$ cat src/rtl/clock_display_pkg.sv
// Shared constants for the multiplexed 7-segment display path.
// Glyphs are active-low, packed {g,f,e,d,c,b,a}.
package clock_display_pkg;

  localparam int SEG_A = 0;
  localparam int SEG_B = 1;
  localparam int SEG_C = 2;
  localparam int SEG_D = 3;
  localparam int SEG_E = 4;
  localparam int SEG_F = 5;
  localparam int SEG_G = 6;

  localparam logic [6:0] BIT_A = 7'(1) << SEG_A;
  localparam logic [6:0] BIT_B = 7'(1) << SEG_B;
  localparam logic [6:0] BIT_C = 7'(1) << SEG_C;
  localparam logic [6:0] BIT_D = 7'(1) << SEG_D;
  localparam logic [6:0] BIT_E = 7'(1) << SEG_E;
  localparam logic [6:0] BIT_F = 7'(1) << SEG_F;
  localparam logic [6:0] BIT_G = 7'(1) << SEG_G;

  // Each glyph lists its lit segments, then inverts for the common-anode pins.
  localparam logic [6:0] SEG_0    = ~(BIT_A | BIT_B | BIT_C | BIT_D | BIT_E | BIT_F);
  localparam logic [6:0] SEG_1    = ~(BIT_B | BIT_C);
  localparam logic [6:0] SEG_2    = ~(BIT_A | BIT_B | BIT_D | BIT_E | BIT_G);
  localparam logic [6:0] SEG_3    = ~(BIT_A | BIT_B | BIT_C | BIT_D | BIT_G);
  localparam logic [6:0] SEG_4    = ~(BIT_B | BIT_C | BIT_F | BIT_G);
  localparam logic [6:0] SEG_5    = ~(BIT_A | BIT_C | BIT_D | BIT_F | BIT_G);
  localparam logic [6:0] SEG_6    = ~(BIT_A | BIT_C | BIT_D | BIT_E | BIT_F | BIT_G);
  localparam logic [6:0] SEG_7    = ~(BIT_A | BIT_B | BIT_C);
  localparam logic [6:0] SEG_8    = ~(BIT_A | BIT_B | BIT_C | BIT_D | BIT_E | BIT_F | BIT_G);
  localparam logic [6:0] SEG_9    = ~(BIT_A | BIT_B | BIT_C | BIT_D | BIT_F | BIT_G);
  localparam logic [6:0] SEG_DASH = ~BIT_G;
  localparam logic [6:0] SEG_OFF  = 7'h7F;

  // Never returns less than 1 so it is always usable as a vector width.
  function automatic int clog2(input int value);
    int result;
    int v;
    result = 0;
    v = value - 1;
    while (v > 0) begin
      result = result + 1;
      v = v >> 1;
    end
    return (result < 1) ? 1 : result;
  endfunction

endpackage

$ cat src/rtl/bcd_to_seg7.sv
// Combinational BCD to active-low 7-segment decoder; codes 10..15 render a dash.
module bcd_to_seg7
  import clock_display_pkg::*;
(
  input  logic [3:0] bcd_i,
  output logic [6:0] seg_o
);

  always_comb begin
    seg_o = SEG_DASH;
    case (bcd_i)
      4'd0:    seg_o = SEG_0;
      4'd1:    seg_o = SEG_1;
      4'd2:    seg_o = SEG_2;
      4'd3:    seg_o = SEG_3;
      4'd4:    seg_o = SEG_4;
      4'd5:    seg_o = SEG_5;
      4'd6:    seg_o = SEG_6;
      4'd7:    seg_o = SEG_7;
      4'd8:    seg_o = SEG_8;
      4'd9:    seg_o = SEG_9;
      default: seg_o = SEG_DASH;
    endcase
  end

endmodule

$ cat src/rtl/bcd_display_scan.sv
// Multiplexed common-anode display scanner with frame-synchronous digit capture.
// Optional LEADING_ZERO_BLANK_EN blanks leading zero digits (digit 0 always shown).
module bcd_display_scan
  import clock_display_pkg::*;
#(
  parameter int NUM_DIGITS  = 4,
  parameter int REFRESH_DIV = 50000
) (
  input  logic                          clk,
  input  logic                          clrn,
  input  logic                          en,
  input  logic [4*NUM_DIGITS-1:0]       bcd,
  input  logic [NUM_DIGITS-1:0]         dp_in,
  output logic [6:0]                    seg,
  output logic                          dp,
  output logic [NUM_DIGITS-1:0]         an,
  output logic [clog2(NUM_DIGITS)-1:0]  idx
);

  localparam int IDX_W = clog2(NUM_DIGITS);
  localparam int CNT_W = clog2(REFRESH_DIV);
  localparam logic [IDX_W-1:0] IDX_LAST = IDX_W'(NUM_DIGITS - 1);
  localparam logic [CNT_W-1:0] CNT_LAST = CNT_W'(REFRESH_DIV - 1);

  logic [CNT_W-1:0]        count_q, count_d;
  logic [IDX_W-1:0]        idx_q, idx_d;
  logic [4*NUM_DIGITS-1:0] shadow_bcd_q, shadow_bcd_d;
  logic [NUM_DIGITS-1:0]   shadow_dp_q, shadow_dp_d;
  logic [6:0]              seg_q, seg_d;
  logic                    dp_q, dp_d;
  logic [NUM_DIGITS-1:0]   an_q, an_d;

  logic                    scan_tick;
  logic [3:0]              cur_digit;
  logic [6:0]              cur_glyph;
  logic                    blank;

  always_comb begin
    scan_tick    = en && (count_q == CNT_LAST);
    count_d      = count_q;
    idx_d        = idx_q;
    shadow_bcd_d = shadow_bcd_q;
    shadow_dp_d  = shadow_dp_q;
    if (en) begin
      count_d = scan_tick ? '0 : count_q + 1'b1;
    end
    if (scan_tick) begin
      idx_d = (idx_q == IDX_LAST) ? '0 : idx_q + 1'b1;
      // Capture only at the frame boundary so a frame never mixes old and new digits.
      if (idx_q == IDX_LAST) begin
        shadow_bcd_d = bcd;
        shadow_dp_d  = dp_in;
      end
    end
  end

  assign cur_digit = shadow_bcd_q[4*idx_q +: 4];

  bcd_to_seg7 u_dec (
    .bcd_i (cur_digit),
    .seg_o (cur_glyph)
  );

`ifdef LEADING_ZERO_BLANK_EN
  // zero_above[k] is set when shadow digits k..NUM_DIGITS-1 are all zero.
  logic [NUM_DIGITS:0] zero_above;
  assign zero_above[NUM_DIGITS] = 1'b1;
  generate
    for (genvar gi = 0; gi < NUM_DIGITS; gi++) begin : g_lz
      assign zero_above[gi] = zero_above[gi+1] && (shadow_bcd_q[4*gi +: 4] == 4'd0);
    end
  endgenerate
  assign blank = (idx_q != '0) && zero_above[idx_q];
`else
  assign blank = 1'b0;
`endif

  always_comb begin
    seg_d = SEG_OFF;
    dp_d  = 1'b1;
    an_d  = '1;
    if (en) begin
      seg_d        = blank ? SEG_OFF : cur_glyph;
      dp_d         = ~shadow_dp_q[idx_q];
      an_d[idx_q]  = 1'b0;
    end
  end

  always_ff @(posedge clk or negedge clrn) begin
    if (!clrn) begin
      count_q      <= '0;
      idx_q        <= '0;
      shadow_bcd_q <= '0;
      shadow_dp_q  <= '0;
      seg_q        <= SEG_OFF;
      dp_q         <= 1'b1;
      an_q         <= '1;
    end else begin
      count_q      <= count_d;
      idx_q        <= idx_d;
      shadow_bcd_q <= shadow_bcd_d;
      shadow_dp_q  <= shadow_dp_d;
      seg_q        <= seg_d;
      dp_q         <= dp_d;
      an_q         <= an_d;
    end
  end

  assign seg = seg_q;
  assign dp  = dp_q;
  assign an  = an_q;
  assign idx = idx_q;

endmodule

$ cat config.mk
export PLATFORM = ihp-sg13g2
export DESIGN_NAME = bcd_display_scan
export DESIGN_NICKNAME = d
export VERILOG_FILES = /design/src/rtl/clock_display_pkg.sv /design/src/rtl/bcd_to_seg7.sv /design/src/rtl/bcd_display_scan.sv
export SDC_FILE = /design/constraint.sdc
export NUM_CORES = 1
export LEC_CHECK = 0
export BUFFER_PORTS_ARGS = -buffer_cell sg13g2_buf_2
export CORE_MARGIN = 20
export CORE_UTILIZATION = 52
export CTS_BUF_LIST = sg13g2_buf_4 sg13g2_buf_8
export CTS_CLUSTER_DIAMETER = 50
export DETAILED_ROUTE_END_ITERATION = 10
export PLACE_DENSITY = 0.79
export RECOVER_POWER = 100
export SLEW_MARGIN = 10
export SYNTH_ARGS = -nofsm -noshare
export SYNTH_HDL_FRONTEND = slang
export SYNTH_SLANG_ARGS = --single-unit
$ cat constraint.sdc
create_clock -name clk -period 1.15 [get_ports clk]
set_input_delay 0.1725 -clock clk [delete_from_list [all_inputs] [get_ports clk]]
set_output_delay 0.1725 -clock clk [all_outputs]
set_load 0.01 [all_outputs]
==> Word level (Yosys, flattened, before mapping) <==
Memory sizes are Yosys's and may differ from the RTL's.
Index checks and enable logic that the tools add are counted.
{ "totals": {"reg_bits": 50, "rom_bits": 112, "input_bits": 23, "output_inout_bits": 14, "wordCells": 29, "memories": 1} }
{ "classes": {"n_addsub": 2, "magnitude_cmp": 2, "eq_ne": 2, "shifts": 1, "mux": 9, "bitwise_logic": 2, "reduce_logical": 3} }
{ "memory_table": {"columns": ["name", "depth", "width", "rd", "rd_clocked_by_memory_dff", "write_ports", "line", "rtl"], "rows": [
  ["(no name shown)", 16, 7, 1, 0, 0, "bcd_to_seg7.sv:11", "case (bcd_i)"]
]} }
{ "ops": {"columns": ["cell", "n"], "rows": [
  ["$add A16 B1 Y16 const B", 1],
  ["$eq A16 B16 Y1 const B", 1],
  ["$mux W16", 1],
  ["$shiftx A16 B5 Y4", 1],
  ["$mux W7", 1],
  ["$mux W4", 1],
  ["$not A4 Y4", 1],
  ["$lt A2 B3 Y1 const B", 1],
  ["$mux W1", 3],
  ["$add A2 B1 Y2 const B", 1],
  ["$bmux W1 S2", 1],
  ["$demux W1 S2", 1],
  ["$eq A2 B2 Y1 const B", 1],
  ["$ge A2 B1 Y1 const B", 1],
  ["$logic_and A1 B1 Y1", 2],
  ["$mux W2", 1],
  ["$reduce_and A2 Y1", 1],
  ["$not A1 Y1", 1]
]} }

==> Depth between registers and ports, before layout <==
Gate-level depths: netlist of the first run.
{ "depth": {"ltp_word": 6, "depth_mapped": 6, "ltp_nobuf": 4} }

==> Modules after synthesis <==
A second synthesis of the first run with hierarchy kept.
{ "unflattened": {"cells_unflattened": 193, "area_unflattened_um2": 4183.9} }
{ "by_module_without_submodules": {"columns": ["module", "instances", "cells_each", "area_each_um2", "seq_area_each_um2"], "rows": [
  ["bcd_display_scan", 1, 169, 3931.7, 2449.4],
  ["bcd_to_seg7", 1, 24, 252.1, 0.0]
]} }

==> Worst setup path after synthesis of the first run <==
Ideal clock, no wire load.
{ "synth_path": {"path_kind": "register -> register", "startpoint": "register count_q[0]", "endpoint": "register shadow_dp_q[2]", "setup_ps": 122, "arrival_time_ps": 1090, "t_required_ps": 1028, "path_slack_ps": -62, "path_stages_with_launch": 6, "path_buffers": 1, "synth_period_minus_slack_ps": 1212, "cell_sequence": "dfrbpq_1 -> nand4_1 -> nor3_2 -> and4_2 -> buf_8 -> mux2_1"} }
{ "synth_between": {"elab_chain_len": 3} }
{ "synth_lines": {"columns": ["element", "line", "rtl"], "rows": [
  ["start, declared", "bcd_display_scan.sv:25", "logic [CNT_W-1:0] count_q, count_d;"],
  ["start signal, assigned", "bcd_display_scan.sv:99", "count_q <= count_d;"],
  ["$eq A16 B16 Y1", "bcd_display_scan.sv:39", "scan_tick = en && (count_q == CNT_LAST);"],
  ["$logic_and A1 B1 Y1", "bcd_display_scan.sv:39", null],
  ["$reduce_and A2 Y1 (no line)", null, null],
  ["end signal, assigned", "bcd_display_scan.sv:102", "shadow_dp_q <= shadow_dp_d;"],
  ["end, declared", "bcd_display_scan.sv:28", "logic [NUM_DIGITS-1:0] shadow_dp_q, shadow_dp_d;"]
]} }
Every way passes these cells.
A chain may end at the register's enable or synchronous reset.

==> Worst setup path after layout of the first run <==
{ "layout_path": {"startpoint": "register count_q[5]", "endpoint": "register shadow_dp_q[3]"} }
The elaborated chain is that of the path after synthesis.

==> metrics.md, run 1 <==
| Metric | Value |
|---|---|
| Yosys cell types | 30 |
| Vias | approximately 1700 |
| PwrDens | 708 nW/um2 |
| Die X | ~130 um |
| CTS clk-pin slew, worst paths | approximately 0.050 ns |
| Die area | 16800 um2 |
| Mapped Cells | 198 |
| Hold_buf cts | 0 |
| Crit-path slowest cell | and4_2 |
| Routed Metal2 length | 3830 um |
| Initial DRT Pass Iterations | 4 |
| Post-DP HPWL | between 5000 and 6000 um |
| Top cell type's share of synthesized area | slightly below 60% |
| Yosys warns | 1 |
| Max-fanout violation count | 0 |
| Mapped Area | 4190 um2 |
| Placer Congestion | between 0.5 and 0.6 |
| Root Driver | buf_4 |
| Share of layout cells above drive strength 1 | roughly 18% |
| Core ar. | approximately 7800 um2 |
| RSZ-0062 raised after global routing | true |
| Initial Util | about 54% |
| CP Data Required Time | about 1.3 ns |
| Final worst-path cycle share | 98.7% |
| Area leader, netlist | dfrbpq_1 |
| CP peak stage delay | 0.23 ns |
| CP arrival | 1.25 ns |
| Number of routed nets with antenna violations | 0 |
| Final hold slack | 0.126 ns |
| Slew Viols, Final | 0 |
| Num ports | 37 |
| Highest clock rate | 0.881 GHz |
| Area Growth Syn to Fin | 20.5% |
| Register bit total from synthesis | 50 |
| Crit path capture type | register |
| CP Class | register to register |
| FP Rows | 23 |
| Post-layout min period | ~1.1 ns |
| Clock latency on the worst-skew pair | around 0.23 ns |
| CP cell instances | nor4_2 > and4_1 > and4_2 > buf_8 > mux2_1 |
| GR Overflow Total | 0 |
| DR WL/cell | roughly 24 um |
| Vias in the first global route | 1715 |
| Syn Nets | ~220 |
| Metal4 WL | about 120 um |
| Final WL | 6970 um |
| CTS max path bufs | 2 |
| Metal3 wire len | just over 3000 um |
| Height of the die | 130 um |
| Antenna Cells | 0 |
| Number of buffers added on ports | 36 |
| H-tree levels | 3 |
| TritonCTS clock tree | built |
| Vias per cell | approximately 5.7 |
| Multi-input combinational cell area | about 1600 um2 |
| Clk sinks | 50 |
| Crit path max fanout | 8 |
| Initial antenna violation count | 0 |
| Total GRT Usage | under 10% |
| Setup_tns | 0 ns |
| Nets | about 310 |
| First-pass GRT wire length | around 11000 um |
| DR iter-0 viols | a little over 100 |
| Largest delay share family, worst path | simple AND/OR/NAND/NOR gates |
| TritonCTS Buffers | 9 |
| Final setup vio count | 0 |
| DRC Markers | 0 |
| Largest net degree at the start of global routing | 9 |
| Max cap viols | 0 |
| FF/Latch Area | about 2500 um2 |
| Fill cell count | about 390 |
| Tap Count | 0 |
| Buf/Inv on CP | 1 |
| Register area share after synthesis | between 50 and 60% |
| Lkg Pwr | just under 0.2 uW |
| Relative slew margins | roughly nine tenths |
| Final Hold Vio Count | 0 |
| Status | complete, no violations |
| Kind of start point of the critical path | register |
| Synth top area cells | dfrbpq_1, mux2_1, mux4_1 |
| Final Skew | around 0.0032 ns |
| Peak supply drop | 4.41 mV |
| Hold Path Class | primary input to register |
| Syn_area_per_cell | approximately 21 um2 |
| Slew @ Worst Pin | 0.270 ns |
timing repair:
item,CTS,global route
pin swaps,1,10
endpoints found under the hold margin,0,0
setup endpoints to repair,2,28
gates resized for setup,0,8
setup buffers,1,10
layout by cell type, fill, tap and decap left out:
cell type	instances
and4_1	3
and3_1	3
mux4_1	4
nor3_2	1
and4_2	1
buf_1	57
nor2_1	12
a221oi_1	1
mux2_1	21
xor2_1	6
dfrbpq_2	5
nor4_1	1
nand2b_1	1
or2_1	2
a22oi_1	1
buf_8	3
dfrbpq_1	45
nor4_2	3
inv_1	24
nand3_1	11
a21o_1	2
nand2_1	11
nand3b_1	1
o21ai_1	8
nand2b_2	1
a21oi_1	5
buf_4	10
xnor2_1	10
nor2b_1	4
and2_1	3
buf_2	28
nor3_1	3
nand4_1	3
registers in the layout (all words and copies together), names as in the netlist:
register	cells
shadow_dp_q	4
idx	2
dp	1
an	4
shadow_bcd_q	16
count_q	16
seg	7
final cells by class:
type | count | share of cell area (%)
sequential | 50 | 48.8
clock buffer | 9 | 2.59
multi-input combinational | 122 | 31.1
clock inverter | 6 | 0.648
timing repair buffer | 89 | 14.9
inverter | 18 | 1.94
final timing paths:
check / start / endpoint / slack [ns] / depth (start not counted)
setup / recovery: count_q[5] / shadow_dp_q[3] / 0.02 / 5
hold / removal: bcd[8] / shadow_bcd_q[8] / 0.13 / 2
setup reg to reg: count_q[5] / shadow_dp_q[3] / 0.02 / 5
hold reg to reg: shadow_bcd_q[0] / shadow_bcd_q[0] / 0.32 / 1
max in group asynchronous: clrn / count_q[14] / 0.31 / 3
min in group asynchronous: clrn / dp / 0.27 / 1
per-stage QoR:
stage,worst slack [ns],total power (uW),area [um2],instances,util [%]
floorplan,0.00192,2750,4200,198,-
global placement,0.00416,2880,4800,268,61.9
detailed placement,-0.0139,2890,4800,268,61.9
CTS,0.00761,3550,4980,284,64.1
global route,-0.0366,3690,5040,294,65.0
finish,0.0153,3570,5040,294,65.0
power breakdown:
group | switching [uW] | internal, uW | total [uW]
Combinational | 167 | 153 | 320
Clock | 373 | 304 | 677
Sequential | 57.7 | 2510 | 2570
Total | 597 | 2970 | 3570
per-layer routing:
metal	vias to the layer above	global-route usage, %	part of all wire, %
Metal1	908	-	-
Metal2	728	15.0	55
Metal3	27	8.85	43
Metal4	0	0	1.7
Metal5	-	0	0
synth_stat cells (all sizes together):
cell type,number
a21oi,5
a22oi,1
and2,3
nand2,11
o21ai,8
a21o,2
nor2,12
buf,8
nor4,4
xnor2,10
nand2b,2
nand3b,1
nor2b,4
nor3,4
dfrbpq,50
or2,2
inv,18
xor2,6
mux4,4
mux2,21
nand3,11
nand4,3
and4,4
and3,3
a221oi,1
cells by family after synthesis:
logic type | after synthesis | share of synthesized area [%]
flops | 50 | 58.5
compound gates | 17 | 4.03
simple gates | 64 | 14.5
buf+inv | 26 | 4.64
xor+xnor | 16 | 5.55
mux | 25 | 12.7
Note: power is estimated with default switching activity, not from simulation.
==> run 2: changes to the inputs <==
- CTS_CLUSTER_DIAMETER: 50 -> 120
- SYNTH_HIERARCHICAL: not set -> 1
==> run 2 against run 1 <==
The run now ends with negative setup slack unresolved; largest cell class unchanged; critical endpoint is now shadow_bcd_q[4]; power decreased by 0.88%; sequential share of layout area increased by 0.87 points; sequential power about the same; core utilization decreased by 1.3 points; non-clock buffer count decreased by 10.
==> metrics.md, run 2 <==
| Metric | Value |
|---|---|
| FP Rows | 23 (unchanged) |
| Area leader, netlist | dfrbpq_1 |
| Register bit total from synthesis | 50 (unchanged) |
| First-pass GRT wire length | 10100 um (-6.2%) |
| TritonCTS clock tree | built |
| Post-layout min period | 1.21 ns (+0.0769 ns) |
| Final WL | 6410 um (-8.1%) |
| Initial antenna violation count | 0 (unchanged) |
| Slew @ Worst Pin | 0.211 ns (-0.0596 ns) |
| CTS clk-pin slew, worst paths | 0.05 ns (about the same) |
| Die area | 16800 um2 (about the same) |
| Area Growth Syn to Fin | 18.1% |
| Peak supply drop | 4.20 mV (-4.7%) |
| Final Hold Vio Count | 0 (unchanged) |
| Initial DRT Pass Iterations | 4 (unchanged) |
| Mapped Cells | 193 (-2.5%) |
| GR Overflow Total | 0 (unchanged) |
| Height of the die | 130 um (about the same) |
| Yosys warns | 4 (+3) |
| PwrDens | 716 nW/um2 (+1.1%) |
| Kind of start point of the critical path | register |
| Most frequent cells in the layout | buf_1, dfrbpq_1, buf_2 |
| Num ports | 37 (unchanged) |
| CP arrival | 1.33 ns (+0.08 ns) |
| Final worst-path cycle share | 105% (+6.7 points) |
| Antenna Cells | 0 (unchanged) |
| Number of buffers added on ports | 36 (unchanged) |
| Status | complete, but fails checks |
| Ys flop type | dfrbpq_1 |
| Metal4 WL | 254 um (+110%) |
| Placed Area | 4740 um2 (-1.3%) |
| Grt Metal4 use | 0.166% (+0.17 points) |
| Hold Path Class | primary input to register |
| Top-count cell post-synth | dfrbpq_1 |
| Clk sinks | 50 (unchanged) |
| # placed instances | 261 (-2.6%) |
| Relative slew margins | 91.6% (+2.4 points) |
| Metal2 usage | 14.1% (-0.86 points) |
| Top cell type's share of synthesized area | 58.5% (about the same) |
| Highest clock rate | 0.825 GHz (-6.3%) |
| Final Cell Area | 4940 um2 (-2.0%) |
| Max cap viols | 0 (unchanged) |
| Grt peak-use layer | Metal2 |
| Mapped Area | 4180 um2 (about the same) |
| Lkg Pwr | 0.203 uW (+4.0%) |
| Largest net degree at the start of global routing | 9 (unchanged) |
| Final Skew | 0.00558 ns (+0.00235 ns) |
| Root Driver | buf_4 |
| Vias | 1597 (-4.0%) |
| Crit path max fanout | 7 (-1) |
| Post-DP HPWL | 5050 um (-5.0%) |
| Final Instance Count excl. Fillers | 280 (-4.8%) |
| Metal3 usage | 8.13% (-0.72 points) |
| Die X | 130 um (about the same) |
| Fill cell count | 393 (+1.0%) |
| DRC Markers | 0 (unchanged) |
| Syn_area_per_cell | 21.7 um2 (+2.5%) |
| H-tree levels | 3 (unchanged) |
| Final Util | 63.7% (-1.3 points) |
| Metal3 wire len | 2680 um (-11%) |
| Slew Viols, Final | 0 (unchanged) |
| DR iter-0 viols | 87 (-16%) |
| Total GRT Usage | 5.40% (-0.36 points) |
| Number of routed nets with antenna violations | 0 (unchanged) |
| Post-synth top cells | dfrbpq_1, mux2_1, nor2_1 |
| CP Class | register to register |
| Initial Util | 53.9% (about the same) |
| Share of layout cells above drive strength 1 | 16.4% (-1.3 points) |
| Crit path capture type | register |
| Tap Count | 0 (unchanged) |
| Clock latency on the worst-skew pair | 0.23 ns (about the same) |
| Placer Congestion | 0.502 (-5.2%) |
| RSZ-0062 raised after global routing | true |
| CP Data Required Time | 1.27 ns (about the same) |
| Vias per cell | 5.70 (+0.83%) |
| Routed Metal2 length | 3470 um (-9.2%) |
| CTS max path bufs | 2 (unchanged) |
| Final WS setup | -0.0616 ns (-0.0769 ns) |
| Final setup vio count | 23 (+23) |
| Final hold slack | 0.132 ns (+0.00557 ns) |
| Vias in the first global route | 1638 (-4.5%) |
| Most common cell after layout, fill and taps aside | buf_1 |
| Register area share after synthesis | 58.5% (about the same) |
| Syn Nets | 216 (-2.3%) |
| DR WL/cell | 22.9 um (-3.5%) |
| TritonCTS Buffers | 9 (unchanged) |
| Max-fanout violation count | 0 (unchanged) |
| Nets | 299 (-4.5%) |
| Violated checks | negative setup slack |
| Yosys cell types | 29 (-3.3%) |
| Synth top area cells | dfrbpq_1, mux2_1, xnor2_1 |
| Core ar. | 7760 um2 (unchanged) |
==> run 2: cell count changes in the layout (fill, tap and decap cells not counted), sizes merged, moves of 3 or more <==
cell / before / now
buf: 98 / 88
nor2: 12 / 20
nand3: 11 / 7
nand4: 3 / 7
a22oi: 1 / 4
and3: 3 / 0
and4: 4 / 1
o21ai: 8 / 5
==> run 2: power by group <==
group,switching (uW),internal (uW),total [uW]
logic,167,131,297
clock network,367,304,671
registers,60.3,2510,2570
total,594,2940,3540
==> run 2: routing by layer <==
layer	up-vias	part of all wire, %
Metal5	-	0
Metal4	0	4.0
Metal1	881	-
Metal2	688	54
Metal3	28	42
==> run 2: per-stage QoR <==
step | power [uW] | worst slack (ns) | TNS [ns]
final | 3540 | -0.0616 | -0.909
after global routing | 3650 | -0.110 | -2.28
after floorplan | 2740 | -0.0753 | -1.51
after detailed placement | 2880 | -0.0818 | -1.36
after global placement | 2870 | -0.0697 | -1.13
after CTS | 3560 | -0.0557 | -0.810
==> run 2: what timing repair did <==
action | CTS | global route
gates resized for setup | 3 | 4
endpoints found under the setup margin | 18 | 31
setup buffers | 3 | 3
pin swaps | 1 | 3
hold buffers | 0 | 0
==> run 2: cell families (layout without fill, tap and decap cells) <==
logic type	Yosys count	after routing	synth area share [%]
mux	24	24	12.3
simple gates	64	64	14.2
xor+xnor	18	18	6.24
flops	50	50	58.5
compound gates	13	13	2.99
buf+inv	24	111	5.68
==> run 2: layout make-up <==
class | count | area [um2] | area share (%)
Timing Repair Buffer | 79 | 704 | 14.2
Sequential cell | 50 | 2450 | 49.6
Clock inverter | 6 | 32.7 | 0.661
Multi-Input combinational cell | 119 | 1530 | 30.9
Inverter | 17 | 92.5 | 1.87
Clock buffer | 9 | 131 | 2.64
==> run 2: worst paths after layout <==
path | from | depth (start not counted) | slack [ns] | to
setup / recovery | count_q[0] | 6 | -0.06 | shadow_bcd_q[4]
hold / removal | bcd[6] | 2 | 0.13 | shadow_bcd_q[6]
setup reg to reg | count_q[0] | 6 | -0.06 | shadow_bcd_q[4]
hold reg to reg | shadow_bcd_q[11] | 1 | 0.32 | shadow_bcd_q[11]
max in group asynchronous | clrn | 3 | 0.37 | count_q[1]
min in group asynchronous | clrn | 1 | 0.27 | shadow_dp_q[1]
==> run 2: critical path, cell delays in order, from the launching register on <==
cell      delay, ns
dfrbpq_2       0.19
nand4_1        0.17
or4_1          0.22
nor4_2         0.14
buf_8          0.13
buf_2          0.09
mux2_1         0.16
==> run 3: changes to the inputs <==
- CORE_UTILIZATION: 52 -> 58
- GPL_ROUTABILITY_DRIVEN: not set -> 0
- PLACE_DENSITY: 0.79 -> 0.84
- clock period: 1.15 -> 1.2 ns (I/O delays scaled with it)
==> run 3 against run 2 <==
The run now ends clean; register-to-register slack gained 0.11 ns; non-clock buffer count shrank 6; final area shrank 2.5%; clock power shrank 5.4%; die area shrank 7.2%; cell count shrank 2.1%; sequential power shrank 4%.
==> metrics.md, run 3 (same netlist as run 2, synthesis figures left out) <==
| Metric | Value |
|---|---|
| Clock Power Share | 18.9% (about the same) |
| FP Rows | 21 (-8.7%) |
| Initial antenna violation count | 0 (unchanged) |
| Vias | 1531 (-4.1%) |
| Highest clock rate | 0.872 GHz (+5.6%) |
| TritonCTS Buffers | 9 (unchanged) |
| Max cap viols | 0 (unchanged) |
| Initial Util | 62.4% (+8.5 points) |
| Worst Setup SP | count_q[8] |
| Slew @ Worst Pin | 0.212 ns (+0.00103 ns) |
| Logic pwr share | 7.9% (-0.5 points) |
| Antenna Cells | 0 (unchanged) |
| Final Instance Count excl. Fillers | 274 (-2.1%) |
| CP cell instances | and2_1 > nand4_1 > nor4_2 > buf_2 > buf_4 > mux2_1 |
| DR iter-0 viols | 105 (+21%) |
| CP Class | register to register |
| Core ar. | 6710 um2 (-14%) |
| PwrDens | 697 nW/um2 (-2.6%) |
| Clk sinks | 50 (unchanged) |
| Hold Startpoint | bcd[13] |
| DRC Markers | 0 (unchanged) |
| Largest delay share family, worst path | simple AND/OR/NAND/NOR gates |
| Lkg Pwr | 0.143 uW (-30%) |
| First-pass GRT wire length | 10100 um (-0.36%) |
| Initial DRT Pass Iterations | 4 (unchanged) |
| Total GRT Usage | 5.81% (+0.42 points) |
| Clock latency on the worst-skew pair | 0.23 ns (about the same) |
| Worst R2R Start | count_q[8] |
| CP peak stage delay | 0.19 ns (-0.03 ns) |
| CP arrival | 1.26 ns (-0.07 ns) |
| Final worst-path cycle share | 95.6% (-9.8 points) |
| RSZ-0062 raised after global routing | true |
| Number of routed nets with antenna violations | 0 (unchanged) |
| Tap Count | 0 (unchanged) |
| TritonCTS clock tree | built |
| Status | complete, no violations |
| Crit path max fanout | 4 (-3) |
| Post-DP HPWL | 4880 um (-3.4%) |
| Final setup vio count | 0 (-100%) |
| Kind of start point of the critical path | register |
| CTS clk-pin slew, worst paths | 0.05 ns (about the same) |
| CP Data Required Time | 1.32 ns (+0.05 ns) |
| Num ports | 37 (unchanged) |
| Crit-path slowest cell | dfrbpq_1 |
| Vias in the first global route | 1640 (+0.12%) |
| GR Overflow Total | 0 (unchanged) |
| Hold Path Class | primary input to register |
| Flop pwr share | 73.2% (+0.6 points) |
| Die X | 125 um (-3.7%) |
| Most frequent cells in the layout | dfrbpq_1, buf_1, inv_1 |
| Root Driver | buf_4 |
| CTS max path bufs | 2 (unchanged) |
| Switching power | 552 uW (-7.1%) |
| Max-fanout violation count | 0 (unchanged) |
| Final WL | 6170 um (-3.8%) |
| Final hold slack | 0.136 ns (+0.00360 ns) |
| Vias per cell | 5.59 (-2.0%) |
| Final Skew | 0.00413 ns (-0.00144 ns) |
| Die area | 15600 um2 (-7.2%) |
| Crit path capture type | register |
| Largest net degree at the start of global routing | 9 (unchanged) |
| Height of the die | 125 um (-3.7%) |
| DR WL/cell | 22.5 um (-1.7%) |
| Share of layout cells above drive strength 1 | 15.0% (-1.5 points) |
| Number of buffers added on ports | 36 (unchanged) |
| Area Growth Syn to Fin | 15.2% |
| Post-layout min period | 1.15 ns (-0.0643 ns) |
| Internal Power | 2810 uW (-4.6%) |
| Buf/Inv on CP | 2 (unchanged) |
| Sw Share | 16.4% (-0.36 points) |
| H-tree levels | 3 (unchanged) |
| Nets | 293 (-2.0%) |
| Slew Viols, Final | 0 (unchanged) |
| # placed instances | 254 (-2.7%) |
| Peak supply drop | 5.26 mV (+25%) |
| Relative slew margins | 91.6% (about the same) |
| Final Hold Vio Count | 0 (unchanged) |
[run 3: path summary, 6_finish.rpt]
path / slack (ns) / depth (start not counted) / endpoint
setup / recovery: 0.05 / 6 / shadow_dp_q[0]
hold / removal: 0.14 / 2 / shadow_bcd_q[13]
setup reg to reg: 0.05 / 6 / shadow_dp_q[0]
hold reg to reg: 0.31 / 1 / count_q[7]
max in group asynchronous: 0.54 / 3 / count_q[5]
min in group asynchronous: 0.36 / 2 / count_q[1]
[run 3: area by class of cell]
type / count / area (um2)
sequential: 50 / 2450
clock buffer: 9 / 131
clock inverter: 6 / 32.7
timing repair buffer: 73 / 610
multi-input combinational: 119 / 1500
inverter: 17 / 92.5
fill: 311 / 1890
[run 3: metal layers]
layer   up-vias  routed length [um]  track usage (%)  share of wire (%)
Metal5        -                   0                0                  0
Metal4        0                 105                0                1.7
Metal3       23                2820             9.71                 46
Metal2      639                3240             14.1                 53
Metal1      869                   -                -                  -
[run 3: worst register-to-register path: cells and delay by family (launching register included)]
| family | cells | stage delay (ns) |
|---|---|---|
| buffers and inverters | 2 | 0.26 |
| DFF | 1 | 0.19 |
| muxes | 1 | 0.16 |
| and+or+nand+nor | 3 | 0.43 |
[run 3: timing repair]
item | CTS | global route
setup buffers | 0 | 5
pin swaps | 1 | 2
endpoints found under the setup margin | 16 | 27
cloned | 0 | 0
hold buffers | 0 | 0
hold endpoints to repair | 0 | 0
gates resized for setup | 2 | 6
[run 3: power groups by stage]
stage / clock network, uW / logic (uW) / registers [uW]
2_1_floorplan: 0 / 122 / 2500
3_3_place_gp: 0 / 255 / 2490
3_5_place_dp: 0 / 269 / 2490
4_1_cts: 654 / 269 / 2460
5_1_grt: 725 / 296 / 2460
6_report: 635 / 264 / 2460
[run 3: per-stage QoR]
step	total power, uW	cell area (um2)	TNS [ns]	setup slack [ns]	util, %
global placement	2740	4610	0	0.0298	68.7
finish	3360	4820	0	0.0527	71.9
detailed placement	2760	4610	-0.0777	-0.0186	68.7
floorplan	2620	4210	-0.655	-0.0328	-
CTS	3380	4780	-0.0147	-0.00972	71.3
global route	3490	4820	-0.00924	-0.00572	71.9
